[config.mk]
export PLATFORM = ihp-sg13g2
export DESIGN_NAME = seq_mult_pw
export DESIGN_NICKNAME = d
export VERILOG_FILES = /design/src/rtl/seq_mult_pw.sv
export SDC_FILE = /design/constraint.sdc
export NUM_CORES = 1
export LEC_CHECK = 0
export ABC_AREA = 1
export BUFFER_PORTS_ARGS = -buffer_cell sg13g2_buf_2
export CORE_ASPECT_RATIO = 1.4
export CORE_MARGIN = 20
export CORE_UTILIZATION = 63
export DETAILED_ROUTE_END_ITERATION = 10
export MAX_ROUTING_LAYER = Metal4
export PLACE_DENSITY = 0.95
export SLEW_MARGIN = 20
export SYNTH_ARGS = -nofsm -noshare
export SYNTH_HDL_FRONTEND = slang
export SYNTH_SLANG_ARGS = --single-unit
[constraint.sdc]
create_clock -name clk -period 4.9 [get_ports clk]
set_clock_uncertainty 0.05 [all_clocks]
set_input_delay 0.245 -clock clk [delete_from_list [all_inputs] [get_ports clk]]
set_output_delay 0.245 -clock clk [all_outputs]
set_load 0.01 [all_outputs]
[src/rtl/seq_mult_pw.sv]
// seq_mult_pw: sequential shift-add multiplier with optional two's-complement mode.
// One adder is reused over WIDTH iterations. The operands are converted to
// sign/magnitude at accept. The product is negated once, at the final iteration.
//
// State table:
//   IDLE | waiting for start; busy=0, done=0
//   RUN  | one shift-add iteration per clock, WIDTH clocks; busy=1
//   DONE | P just loaded; done=1 for exactly one cycle; start here re-accepts
//
// Ports:
//   clk, rst        clock and synchronous active-high reset
//   start           request, sampled only when not busy
//   mode_signed     treat A, B, P as two's complement (only when SIGNED_EN=1)
//   A, B            multiplicand / multiplier, sampled with start
//   P               registered product, held until the next done
//   busy, done      handshake status
//   led             sticky result-valid flag, cleared only by reset
module seq_mult_pw #(
  parameter int WIDTH     = 4,
  parameter bit SIGNED_EN = 1'b1
) (
  input  logic               clk,
  input  logic               rst,
  input  logic               start,
  input  logic               mode_signed,
  input  logic [WIDTH-1:0]   A,
  input  logic [WIDTH-1:0]   B,
  output logic [2*WIDTH-1:0] P,
  output logic               busy,
  output logic               done,
  output logic               led
);

  localparam int CW = $clog2(WIDTH + 1);
  localparam int PW = 2 * WIDTH;

  typedef enum logic [1:0] {IDLE, RUN, DONE} state_t;

  state_t          state, state_next;
  logic [PW-1:0]   acc, addend, acc_sum;
  logic [WIDTH-1:0] mcand, mplier, mag_a, mag_b;
  logic [CW-1:0]   cnt;
  logic            sgn, mode_eff, last_iter, accept;

  // The most negative operand negates to itself. As an unsigned value, that
  // result is exactly its magnitude 2^(W-1).
  always_comb begin
    mode_eff  = mode_signed & SIGNED_EN;
    mag_a     = (mode_eff && A[WIDTH-1]) ? -A : A;
    mag_b     = (mode_eff && B[WIDTH-1]) ? -B : B;
    addend    = mplier[0] ? ({{WIDTH{1'b0}}, mcand} << cnt) : '0;
    acc_sum   = acc + addend;
    last_iter = (cnt == CW'(WIDTH - 1));
    accept    = start && ((state == IDLE) || (state == DONE));
  end

  always_comb begin
    state_next = state;
    case (state)
      IDLE:    if (start) state_next = RUN;
      RUN:     if (last_iter) state_next = DONE;
      DONE:    state_next = start ? RUN : IDLE;
      default: state_next = IDLE;
    endcase
  end

  assign busy = (state == RUN);
  assign done = (state == DONE);

  always_ff @(posedge clk) begin
    if (rst) begin
      state  <= IDLE;
      acc    <= '0;
      mcand  <= '0;
      mplier <= '0;
      cnt    <= '0;
      sgn    <= 1'b0;
      P      <= '0;
      led    <= 1'b0;
    end else begin
      state <= state_next;
      if (accept) begin
        sgn    <= mode_eff & (A[WIDTH-1] ^ B[WIDTH-1]);
        mcand  <= mag_a;
        mplier <= mag_b;
        acc    <= '0;
        cnt    <= '0;
      end else if (state == RUN) begin
        acc    <= acc_sum;
        mplier <= mplier >> 1;
        cnt    <= cnt + CW'(1);
        if (last_iter) begin
          P   <= sgn ? -acc_sum : acc_sum;
          led <= 1'b1;
        end
      end
    end
  end

endmodule

==> metrics <==
WL final=6149 um; core area=approximately 0.0052 sq mm; crit start category=flop; CTS HTree Levels=3; Tot GR Track Use=9.846%; max-slew violations=0; Hold Path Stages=3; Starting Density=between 60 and 70%; FF-to-FF Start=cnt[1]; Worst-Skew Late Latency=about 0.22 ns; number of fill cells=between 200 and 250; largest net degree at the start of global routing=9; CTS max path bufs=2; DR vias/cell=between 5 and 6; Synth cell types=24; hold buffer count at cts=0; maximum fanout along the worst path=8; CP cell instances=inv_4 -> buf_1 -> nand3_1 -> nand4_1 -> nand2_2 -> o21ai_1 -> nand2_1 -> nand2_2 -> xor2_1 -> nor2b_2 -> nor2_2 -> nor2b_1 -> a21oi_1 -> nand2_1 -> nor2b_2 -> nor2b_2; WP buf/inv=2; commonest cells after routing, fill and taps aside=nand2_1 (34), o21ai_1 (33), dfrbpq_1 (31), tiehi (31), inv_1 (30); hold path start=A[0]; vias in the first global route=roughly 1700; fmax=532.3 MHz; final number of hold-violating endpoints=0; post-detail-place hpwl=4979 um; Fin Hold WS=0.1604 ns; slowest cell on the critical path=dfrbpq_1; GRT Max-Usage Layer=Metal2; GP Congestion=between 0.6 and 0.7; max-fanout violation count=0; final setup vio count=0; Die Area=between 0.01 and 0.015 sq mm; die width=103.4 um; Register-to-Register Setup Slack=3.02 ns; slowest stage delay, CP=about 0.24 ns; worst-margin pin slew=approximately 0.23 ns; Worst setup EP type=flop; status=finished clean; fraction of layout cells with a size suffix above 1=between 10% and 20%; Peak VDD IR=between 0.0009 and 0.001 V; most common cell after layout, fill and taps aside=nand2_1; Layout area overhead=16.44%; Clk pin slew, worst setup/hold paths=roughly 0.040 ns; gr ovfl total=0; Crit path max-delay family=simple AND/OR/NAND/NOR gates; Avg Inst Size Synth=13.89 sq um; TritonRoute pass-1 iters=4; Final Cycle Share=a little under two fifths; setup bufs post-CTS=0; CTS Sinks=31; DR vias=roughly 1800; setup TNS=0 ns; Metal4 Use GR=0%; Ant. Diodes=0; RSZ-0062 raised after global routing=false; Multi-input gate area=about 0.0018 sq mm; maxcap violations=0; crit path from=cnt[1]; crit path kind=reg2reg; Placement Rows=22; Num CTS Buffers=9; Max-slew headroom=between 90% and 100%; CTS tree=built; Worst path most repeated cell=nor2b_2; Seq/Total Area, Yosys=a little over two fifths; Ys Warns=1; Reg2Reg Depth=16; Worst Hold Class=in2reg; Cells after Synth=~260; CP arrival=about 1.9 ns; Leak=roughly 90 nW; first-pass GRT wire length=roughly 10000 um; Chip Height=about 130 um; DRC violations left=0; Final ANT Viol Nets=0; drt wl/cell=about 19 um; Synth Cell Area=0.003542 sq mm; Final min period=1.879 ns; n_taps=0; initial DRC count=between 100 and 150; hold endpoint=mcand[0]; Root Buffer=buf_4; Post-CTS Resized=0; flip-flop and latch area=~0.0015 sq mm; Metal3 Track Usage GR=a little under 9%; power per cell area=131.1 mW/mm^2; Metal2 GRT Util=21.36%; nets=about 330; port buffer count=22; Seq cells post-synth=31; I/O pin total=23; WP data required=about 5 ns; antenna violations before repair=0; worst reg2reg path endpoint=P[7]
worst max path at each step:
stage	end	slack, ns	cells past startpoint
after floorplan	P[7]	3.29	18
final	P[7]	3.02	16
after CTS	P[7]	3.05	16
after global placement	P[7]	3.09	16
after global routing	P[7]	2.87	18
after detailed placement	P[7]	3.06	18
flip-flops by register name, summed over array words and instances, names as in the netlist:
signal	count
led	1
acc	8
sgn	1
P	8
mcand	4
mplier	4
cnt	3
state	2
worst min-delay path: cells and delay by family:
kind                   cells  cell delay (ns)
buffers and inverters      1             0.07
AOI/OAI and AO/OA          1             0.04
and+or+nand+nor            1             0.04
metal layers:
metal	vias up	wire, um
Metal1	964	-
Metal2	797	3522
Metal3	65	2228
Metal4	0	398
Metal5	-	0
report_power, final:
| group | internal, mW | switching (mW) |
|---|---|---|
| logic | 0.0194 | 0.0367 |
| clock network | 0.0675 | 0.0569 |
| registers | 0.355 | 0.00549 |
cells in the mapped netlist:
master     n  share of area [%]
a21o_1     5                1.8
a21oi_1   26                6.7
a21oi_2    2               0.82
a221oi_1   1               0.41
buf_1      4               0.82
dfrbpq_1  31                 43
inv_1     29                4.5
inv_2      2               0.41
inv_4      3               0.92
nand2_1   34                7.0
nand2_2   17                5.2
nand2b_1   3               0.77
nand3_1   13                3.3
nand4_1    3               0.92
nor2_1    15                3.1
nor2_2     4                1.2
nor2b_1    2               0.51
nor2b_2    4                1.4
nor3_1     5                1.3
nor3_2     1               0.46
o21ai_1   33                8.5
tiehi      1               0.20
xnor2_1   11                4.5
xor2_1     6                2.5
cells by family (layout without fill, tap and decap cells):
family / Yosys count / in the layout / synth area share [%]
simple gates: 101 / 101 / 25.20
other cells: 1 / 31 / 0.2049
buf+inv: 38 / 74 / 6.609
xor+xnor: 17 / 17 / 6.967
compound gates: 67 / 67 / 18.14
flops: 31 / 31 / 42.88
stage by stage:
stage / cells / setup slack [ns] / util, % / instance area [sq um] / power [mW]
after floorplan: 285 / 3.289 / - / 3759 / 0.4029
after global placement: 311 / 3.088 / 76.27 / 3988 / 0.4163
after detailed placement: 311 / 3.064 / 76.27 / 3988 / 0.4186
after CTS: 321 / 3.051 / 78.87 / 4124 / 0.5429
after global routing: 321 / 2.874 / 78.87 / 4124 / 0.5622
final: 321 / 3.021 / 78.87 / 4124 / 0.5407
final cells by class:
cell class | count | share of cell area, %
multi-input combinational | 185 | 43.20
timing repair buffer | 30 | 6.247
inverter | 34 | 4.971
clock buffer | 9 | 3.168
sequential | 31 | 36.82
tie | 31 | 5.455
clock inverter | 1 | 0.1320
(Power assumes the default switching activity.)
